===== src/rtl/alu_seq.sv =====
// Registered ALU with valid/ready handshake and an optional iterative shift-add multiplier.
// Latency: 1 edge for single-cycle ops; MUL raises out_valid WIDTH+1 edges after the accept edge.
// Backpressure: result and flags are held in DONE until out_ready; in_ready is high only in IDLE.
module alu_seq #(
  parameter int WIDTH  = 32,
  parameter int MUL_EN = 1
) (
  input  logic             clk,
  input  logic             rst_n,
  input  logic             in_valid,
  output logic             in_ready,
  input  logic [3:0]       op,
  input  logic [WIDTH-1:0] data_a,
  input  logic [WIDTH-1:0] data_b,
  output logic             out_valid,
  input  logic             out_ready,
  output logic [WIDTH-1:0] y,
  output logic             zero,
  output logic             negative,
  output logic             carry,
  output logic             overflow,
  output logic             illegal
);

  localparam int SHW   = $clog2(WIDTH);
  localparam int CNT_W = SHW + 1;
  localparam int MSB   = WIDTH - 1;

  localparam logic [3:0] OP_ADD   = 4'd0;
  localparam logic [3:0] OP_SUB   = 4'd1;
  localparam logic [3:0] OP_AND   = 4'd2;
  localparam logic [3:0] OP_OR    = 4'd3;
  localparam logic [3:0] OP_XOR   = 4'd4;
  localparam logic [3:0] OP_SLT   = 4'd5;
  localparam logic [3:0] OP_SLTU  = 4'd6;
  localparam logic [3:0] OP_SLL   = 4'd7;
  localparam logic [3:0] OP_SRL   = 4'd8;
  localparam logic [3:0] OP_SRA   = 4'd9;
  localparam logic [3:0] OP_PASSA = 4'd10;
  localparam logic [3:0] OP_MUL   = 4'd11;

  typedef enum logic [1:0] {S_IDLE, S_BUSY, S_DONE} state_t;

  state_t             r_state;
  state_t             w_state_nxt;
  logic [WIDTH-1:0]   r_y;
  logic               r_zero;
  logic               r_neg;
  logic               r_carry;
  logic               r_ovf;
  logic               r_illegal;
  logic [WIDTH-1:0]   r_mcand;
  logic [WIDTH-1:0]   r_mplier;
  logic [WIDTH-1:0]   r_acc;
  logic [CNT_W-1:0]   r_cnt;

  logic [SHW-1:0]     w_sh;
  logic [WIDTH:0]     w_sum;
  logic [WIDTH:0]     w_dif;
  logic [WIDTH-1:0]   w_res;
  logic               w_carry;
  logic               w_ovf;
  logic               w_illegal;
  logic               w_is_mul;
  logic               w_mul_last;

  assign w_sh       = data_b[SHW-1:0];
  assign w_sum      = {1'b0, data_a} + {1'b0, data_b};
  assign w_dif      = {1'b0, data_a} - {1'b0, data_b};
  assign w_is_mul   = (op == OP_MUL) && (MUL_EN != 0);
  // The counter reaches WIDTH after the last add/shift step; that cycle only publishes acc.
  assign w_mul_last = (r_cnt == CNT_W'(WIDTH));

  assign in_ready  = (r_state == S_IDLE);
  assign out_valid = (r_state == S_DONE);
  assign y         = r_y;
  assign zero      = r_zero;
  assign negative  = r_neg;
  assign carry     = r_carry;
  assign overflow  = r_ovf;
  assign illegal   = r_illegal;

  // Single-cycle result and carry/overflow/illegal for the presented opcode.
  always_comb begin
    w_res     = '0;
    w_carry   = 1'b0;
    w_ovf     = 1'b0;
    w_illegal = 1'b0;
    case (op)
      OP_ADD: begin
        w_res   = w_sum[WIDTH-1:0];
        w_carry = w_sum[WIDTH];
        w_ovf   = (data_a[MSB] == data_b[MSB]) && (w_sum[MSB] != data_a[MSB]);
      end
      OP_SUB: begin
        w_res   = w_dif[WIDTH-1:0];
        w_carry = ~w_dif[WIDTH];  // no borrow means a >= b
        w_ovf   = (data_a[MSB] != data_b[MSB]) && (w_dif[MSB] != data_a[MSB]);
      end
      OP_AND:   w_res = data_a & data_b;
      OP_OR:    w_res = data_a | data_b;
      OP_XOR:   w_res = data_a ^ data_b;
      OP_SLT:   w_res = {{(WIDTH-1){1'b0}}, ($signed(data_a) < $signed(data_b))};
      OP_SLTU:  w_res = {{(WIDTH-1){1'b0}}, (data_a < data_b)};
      OP_SLL:   w_res = data_a << w_sh;
      OP_SRL:   w_res = data_a >> w_sh;
      OP_SRA:   w_res = $unsigned($signed(data_a) >>> w_sh);
      OP_PASSA: w_res = data_a;
      OP_MUL:   w_illegal = (MUL_EN == 0);  // with the multiplier built this path is never captured
      default:  w_illegal = 1'b1;
    endcase
  end

  // Next-state logic: accept only in IDLE, iterate in BUSY, hold in DONE until consumed.
  always_comb begin
    w_state_nxt = r_state;
    case (r_state)
      S_IDLE: if (in_valid) w_state_nxt = w_is_mul ? S_BUSY : S_DONE;
      S_BUSY: if (w_mul_last) w_state_nxt = S_DONE;
      S_DONE: if (out_ready) w_state_nxt = S_IDLE;
      default: w_state_nxt = S_IDLE;
    endcase
  end

  // State register.
  always_ff @(posedge clk or negedge rst_n) begin
    if (!rst_n) r_state <= S_IDLE;
    else        r_state <= w_state_nxt;
  end

  // Result/flag registers and the shift-add multiplier datapath.
  always_ff @(posedge clk or negedge rst_n) begin
    if (!rst_n) begin
      r_y       <= '0;
      r_zero    <= 1'b0;
      r_neg     <= 1'b0;
      r_carry   <= 1'b0;
      r_ovf     <= 1'b0;
      r_illegal <= 1'b0;
      r_mcand   <= '0;
      r_mplier  <= '0;
      r_acc     <= '0;
      r_cnt     <= '0;
    end else begin
      case (r_state)
        S_IDLE: begin
          if (in_valid) begin
            if (w_is_mul) begin
              r_mcand  <= data_a;
              r_mplier <= data_b;
              r_acc    <= '0;
              r_cnt    <= '0;
            end else begin
              r_y       <= w_res;
              r_zero    <= (w_res == '0);
              r_neg     <= w_res[MSB];
              r_carry   <= w_carry;
              r_ovf     <= w_ovf;
              r_illegal <= w_illegal;
            end
          end
        end
        S_BUSY: begin
          if (w_mul_last) begin
            r_y       <= r_acc;
            r_zero    <= (r_acc == '0);
            r_neg     <= r_acc[MSB];
            r_carry   <= 1'b0;
            r_ovf     <= 1'b0;
            r_illegal <= 1'b0;
          end else begin
            if (r_mplier[0]) r_acc <= r_acc + r_mcand;
            r_mcand  <= r_mcand << 1;
            r_mplier <= r_mplier >> 1;
            r_cnt    <= r_cnt + 1'b1;
          end
        end
        default: ;
      endcase
    end
  end

endmodule


===== config.mk =====
export PLATFORM = ihp-sg13g2
export DESIGN_NAME = alu_seq
export DESIGN_NICKNAME = d
export VERILOG_FILES = /design/src/rtl/alu_seq.sv
export SDC_FILE = /design/constraint.sdc
export NUM_CORES = 1
export LEC_CHECK = 0
export BUFFER_PORTS_ARGS = -buffer_cell sg13g2_buf_2
export CAP_MARGIN = 40
export CORE_MARGIN = 20
export CORE_UTILIZATION = 60
export CTS_BUF_LIST = sg13g2_buf_8
export CTS_CLUSTER_SIZE = 8
export DETAILED_ROUTE_END_ITERATION = 10
export PLACE_DENSITY = 0.8
export SETUP_SLACK_MARGIN = 0.4
export SYNTH_ARGS = -nofsm -noshare
export SYNTH_HDL_FRONTEND = slang
export SYNTH_SLANG_ARGS = --single-unit

===== constraint.sdc =====
create_clock -name clk -period 4.8 [get_ports clk]
set_input_delay 0.72 -clock clk [delete_from_list [all_inputs] [get_ports clk]]
set_output_delay 0.72 -clock clk [all_outputs]
set_load 0.01 [all_outputs]

Yosys cells after proc, flatten, opt, wreduce, memory -nomap -nowiden
Cells that the tools add are included.
{"block": "totals", "regBits": 141, "in_bits": 72, "out_inout_bits": 39, "word_cells": 109}
{"block": "classes", "add_sub_neg": 4, "order_cmp": 2, "eq_ne": 25, "n_shift": 3, "mux": 48, "n_bitwise": 4, "reduce_logical": 12}
{"operator": "2-to-1 mux 32 bit", "n": 13}
{"operator": "case mux 32 bit (11 select lines)", "n": 1}
{"operator": "case mux 32 bit (2 select lines)", "n": 4}
{"operator": "zero test 32 bit", "n": 2}
{"operator": "< comparator 32 bit", "n": 2}
{"operator": "adder 32 x 32 -> 33 bit", "n": 1}
{"operator": "subtractor 32 x 32 -> 33 bit", "n": 1}
{"operator": "adder 32 bit", "n": 1}
{"operator": "AND 32 bit", "n": 1}
{"operator": "bitwise OR 32 bit", "n": 1}
{"operator": "left shift 32 x 5 -> 32 bit", "n": 1}
{"operator": ">> shifter 32 x 5 -> 32 bit", "n": 1}
{"operator": ">>> shifter 32 x 5 -> 32 bit", "n": 1}
{"operator": "XOR 32 bit", "n": 1}
{"operator": "2-to-1 mux 6 bit", "n": 3}
{"operator": "== test 4 x 3 -> 1 bit (second input constant)", "n": 4}
{"operator": "== test 4 bit (second input constant)", "n": 4}
{"operator": "2-to-1 mux 1 bit", "n": 14}
{"operator": "case mux 1 bit (2 select lines)", "n": 7}
{"operator": "case mux 6 bit (2 select lines)", "n": 1}
{"operator": "OR reduction 12 bit", "n": 1}
{"operator": "inequality test 2 bit (second input constant)", "n": 5}
{"operator": "== test 4 x 2 -> 1 bit (second input constant)", "n": 2}
{"operator": "2-to-1 mux 2 bit", "n": 4}
{"operator": "other kinds (17)", "n": 22}

Depth between registers and ports, before layout
{"block": "depth", "word_depth": 7, "ltp_mapped": 20, "mapped_depth_nobuf": 15}

Worst setup path after synthesis
OpenSTA, ideal clock, no wires.
{"block": "synth_timing", "path_type": "input-to-reg", "start": "input data_b[0]", "end": "register r_zero (netlist: zero)", "setup_ps": 128, "t_arrival_ps": 3019, "t_required_ps": 4672, "slack_ps": 1653, "cell_stages": 15, "n_path_buf": 6, "path_cell_list": "buf_2 > buf_8 > buf_1 > buf_2 > buf_2 > buf_1 > mux4_1 > mux2_1 > a221oi_1 > nand4_1 > nor4_1 > nand4_1 > nor4_2 > nand3b_1 > o21ai_1"}
{"block": "synth_via", "elab_chain_cells": 6, "elab_cells_between_ends": 15, "classes_between": "2 x add/sub; 2 x order compare; 3 x shift; 4 x mux; 3 x bitwise; 1 x reduce/logical"}
{"item": "start, declared", "line_no": "14", "rtl": "input logic [WIDTH-1:0] data_b,"}
{"item": "subtractor 32 x 32 -> 33 bit (tied with other cells)", "line_no": "69", "rtl": "assign w_dif = {1'b0, data_a} - {1'b0, data_b};"}
{"item": "case mux 32 bit (11 select lines) (*)", "line_no": "89", "rtl": "case (op)"}
{"item": "zero test 32 bit (*)", "line_no": "155", "rtl": "r_zero <= (w_res == '0);"}
{"item": "2-to-1 mux 1 bit (*)", "line_no": "148", "rtl": "if (w_is_mul) begin"}
{"item": "2-to-1 mux 1 bit (*)", "line_no": "147", "rtl": "if (in_valid) begin"}
{"item": "case mux 1 bit (2 select lines) (*)", "line_no": "145", "rtl": "case (r_state)"}
{"item": "end signal, assigned", "line_no": "155"}
{"item": "end signal, assigned", "line_no": "166", "rtl": "r_zero <= (r_acc == '0);"}
{"item": "end, declared", "line_no": "47", "rtl": "logic r_zero;"}
Every way passes the cells marked *; elsewhere a longest branch is shown, timed or not. The select of a mux whose other input is x is not followed.
A chain may end at the register's enable or synchronous reset.

Worst setup path after layout
{"block": "layout_timing", "start": "input data_b[3]", "end": "register r_zero (netlist: zero)"}
The elaborated chain is that of the path after synthesis.

==> flow_summary_export.csv <==
group,metric,value,unit
synth,ys_ff_latch,140,
layout,fin_nets,2543,
floorplan,core_area,49100,µm²
sta,finalMaxSlewViolations,0,
setup_path,worst_path_most_repeated_cell,"o21ai_1",
synth,yosysSeqAreaShare,22.7,%
sta,hold_viol,0,
layout,final_layout_size_suffix_gt1_share,7.66,%
setup_path,startpoint_type,"input pin",
run_status,status,"finished, violations left",
power_and_ir_drop,intPower,3790,µW
clock_network,cts_buffers,49,
power_and_ir_drop,power.share.clock,20.0,%
setup_path,cp.required,4.98,ns
routing,vias,18778,
run_status,violations,"max-fanout violations",
setup_path,r2r-start,"r_acc[0]$_DFFE_PN0P_",
min_path,min_delay_path_depth,2,
floorplan,dieArea,70000,µm²
sta,setup_viol,0,
routing,drt_iter0_markers,1943,
grt,grtUsageTotal,15.3,%
synth,synthFlopType,"dfrbpq_1",
sta,max_freq,0.266,GHz
power_and_ir_drop,power.switching,1910,µW
layout,syn_to_final_growth,3.65,%
synth,syn_area,30200,µm²
layout,fin_util,63.8,%
setup_path,r2r-end,"r_acc[31]$_DFFE_PN0P_",
power_and_ir_drop,power.total,5710,µW
sta,fin_skew,0.00953,ns
clock_network,cts_setup_buffers,0,
clock_network,clk_path_buf_depth,3,
placed_design,port_buffers,110,
synth,syn_avg_cell_area,12.7,µm²
routing,dr.pass1.iters,5,
grt,antenna_found_initial,0,
min_path,worstHoldPathType,"reg -> reg",
sta,tightest_slew,0.562,ns
setup_path,critPathMaxStageDelay,0.35,ns
setup_path,slowest_stage,"o21ai_1",
power_and_ir_drop,p_comb_share,36.1,%
power_and_ir_drop,p_sw_share,33.5,%
grt,grt_max_degree,17,
sta,drv_fanout,1,
setup_path,crit_fanout,8,
layout,n_antenna_cell,0,
setup_path,endpoint_kind,"register",
routing,ant_nets,0,
floorplan,start_util,61.5,%
sta,max_slew_margin,77.6,%
synth,synth.distinct_cells,42,
floorplan,die_height,265,µm
setup_path,rr_worst_depth,15,
clock_network,cts_tree,"built",
grt,grt_pass1_vias,17567,
power_and_ir_drop,ir_drop,5620,µV
setup_path,reg2reg_slack,2.13,ns
min_path,whs_endpoint,"y[28]$_DFFE_PN0P_",
placed_design,gp_congestion,0.633,
synth,synth_nets,2462,
floorplan,die_width,265,µm
setup_path,arrival,3.95,ns
grt,grt_pass1_wl,125000,µm
power_and_ir_drop,p_leak,1.26,µW
clock_network,hold_buffers,0,
synth,yosys_warnings,1,
floorplan,tapCellCount,0,
run,cap_viol_max_count,0,
placed_design,dp.final_hpwl,68200,µm
setup_path,setup.worst_path.start,"data_b[3]",
routing,drc,0,
min_path,worstHoldStart,"y[28]$_DFFE_PN0P_",
floorplan,num_rows,58,
synth,syn_inst,2390,
sta,finalCritPeriodShare,78.4,%
floorplan,io_pins,111,
setup_path,path_class,"in -> reg",
clock_network,clock-sinks,140,
power_and_ir_drop,powerDensity,182,nW/µm²
clock_network,clockRootBuffer,"buf_8",
routing,drt-total-wl,83100,µm
power_and_ir_drop,seqPwrFrac,43.8,%
sta,rsz0062_at_grt,"false",
sta,timing.final.crit_period,3.77,ns
routing,wl_per_cell,33.5,µm
clock_network,cts_max_level,5,
grt,overflow,0,
clock_network,clkSlewWorstSetupHoldPaths,0.03,ns
clock_network,cts-resized-gates,0,
clock_network,clk_latency,0.31,ns
sta,tns,0,ns
setup_path,path_cells,"buf_2 -> buf_1 -> buf_1 -> or2_1 -> a21oi_1 -> nor4_1 -> o21ai_1 -> a221oi_1 -> o21ai_1 -> a21o_1 -> o21ai_1 -> nor3_2 -> nor4_2 -> o21ai_1 -> mux2_1 -> xnor2_1 -> a21o_2 -> o21ai_1",
routing,viasPerCell,7.57,
[logic make-up after synthesis]
kind of cell / synth area share, %
mux: 12.1
compound gates: 23.0
simple gates: 26.2
xor+xnor: 4.13
buf+inv: 11.8
flops: 22.7
[power groups by stage]
| stage | Sequential (µW) | Clock (µW) | Combinational, µW |
|---|---|---|---|
| after floorplan | 2300 | 0 | 1720 |
| after global placement | 2490 | 0 | 1920 |
| after detailed placement | 2500 | 0 | 1990 |
| after CTS | 2500 | 1140 | 2000 |
| after global routing | 2550 | 1200 | 2240 |
| final | 2500 | 1140 | 2060 |
[cells in the mapped netlist, types with 32 or more instances]
master	count	area, µm²
dfrbpq_1	140	6860
nor2_1	281	2040
o21ai_1	290	2630
buf_2	45	408
nor3_1	82	744
xnor2_1	46	668
nand2b_1	63	572
buf_1	253	1840
and2_1	55	499
mux4_1	54	2060
or2_1	34	308
xor2_1	40	581
a21oi_1	142	1290
a221oi_1	121	1760
nand2_1	180	1310
inv_1	107	582
nor2b_1	32	290
mux2_1	88	1600
nand3_1	66	599
a21o_1	60	762
a22oi_1	42	456
[worst max path at each step]
stage	to	slack [ns]
finish	zero$_DFFE_PN0P_	1.03
global route	zero$_DFFE_PN0P_	0.92
CTS	zero$_DFFE_PN0P_	1.18
detailed placement	zero$_DFFE_PN0P_	0.85
global placement	zero$_DFFE_PN0P_	0.90
floorplan	zero$_DFFE_PN0P_	1.65
[area by class of cell]
cell class,count,area (µm²)
flip-flops and latches,140,6860
repair buffers,361,2820
inverters,112,619
clock inverters,12,65.3
fillers,2668,17800
clock buffers,49,1160
multi-input cells,1807,19800
[per-stage QoR]
stage | cells | worst slack (ns) | hold slack, ns | instance area (µm²)
4_1_cts | 2481 | 1.18 | 0.285 | 31300
6_report | 2481 | 1.03 | 0.280 | 31300
3_5_place_dp | 2420 | 0.854 | 0.276 | 30100
5_1_grt | 2481 | 0.918 | 0.305 | 31300
3_3_place_gp | 2420 | 0.902 | 0.271 | 30100
2_1_floorplan | 2390 | 1.65 | 0.268 | 30200
[layer usage]
| metal | routed length [µm] | global-route usage, % | part of all wire, % | up-vias |
|---|---|---|---|---|
| Metal5 | 1130 | 0.401 | 1.4 | - |
| Metal4 | 9070 | 1.81 | 11 | 75 |
| Metal3 | 37000 | 24.4 | 45 | 1358 |
| Metal2 | 35900 | 35.9 | 43 | 8653 |
| Metal1 | - | - | - | 8692 |
[sequential cells by signal, indices dropped and copies added, names as in the netlist]
name / flops
carry: 1
r_mplier: 32
overflow: 1
y: 32
r_state: 2
r_acc: 32
illegal: 1
zero: 1
r_mcand: 32
r_cnt: 6
[critical path, delay by kind of cell]
kind / cells / cell delay [ns]
AOI/OAI and AO/OA: 9 / 1.75
and+or+nand+nor: 4 / 0.65
buffers and inverters: 3 / 0.51
xor gates and xnor gates: 1 / 0.16
muxes: 1 / 0.15
[placed cells by master, fill, tap and decap left out, types with 82 or more instances in the layout]
cell / count
o21ai_1: 290
nand2_1: 180
mux2_1: 88
a221oi_1: 121
nor2_1: 281
nor3_1: 82
a21oi_1: 142
buf_1: 249
buf_2: 112
inv_1: 119
dfrbpq_1: 140
No activity file was read; power rests on OpenSTA's default activity.
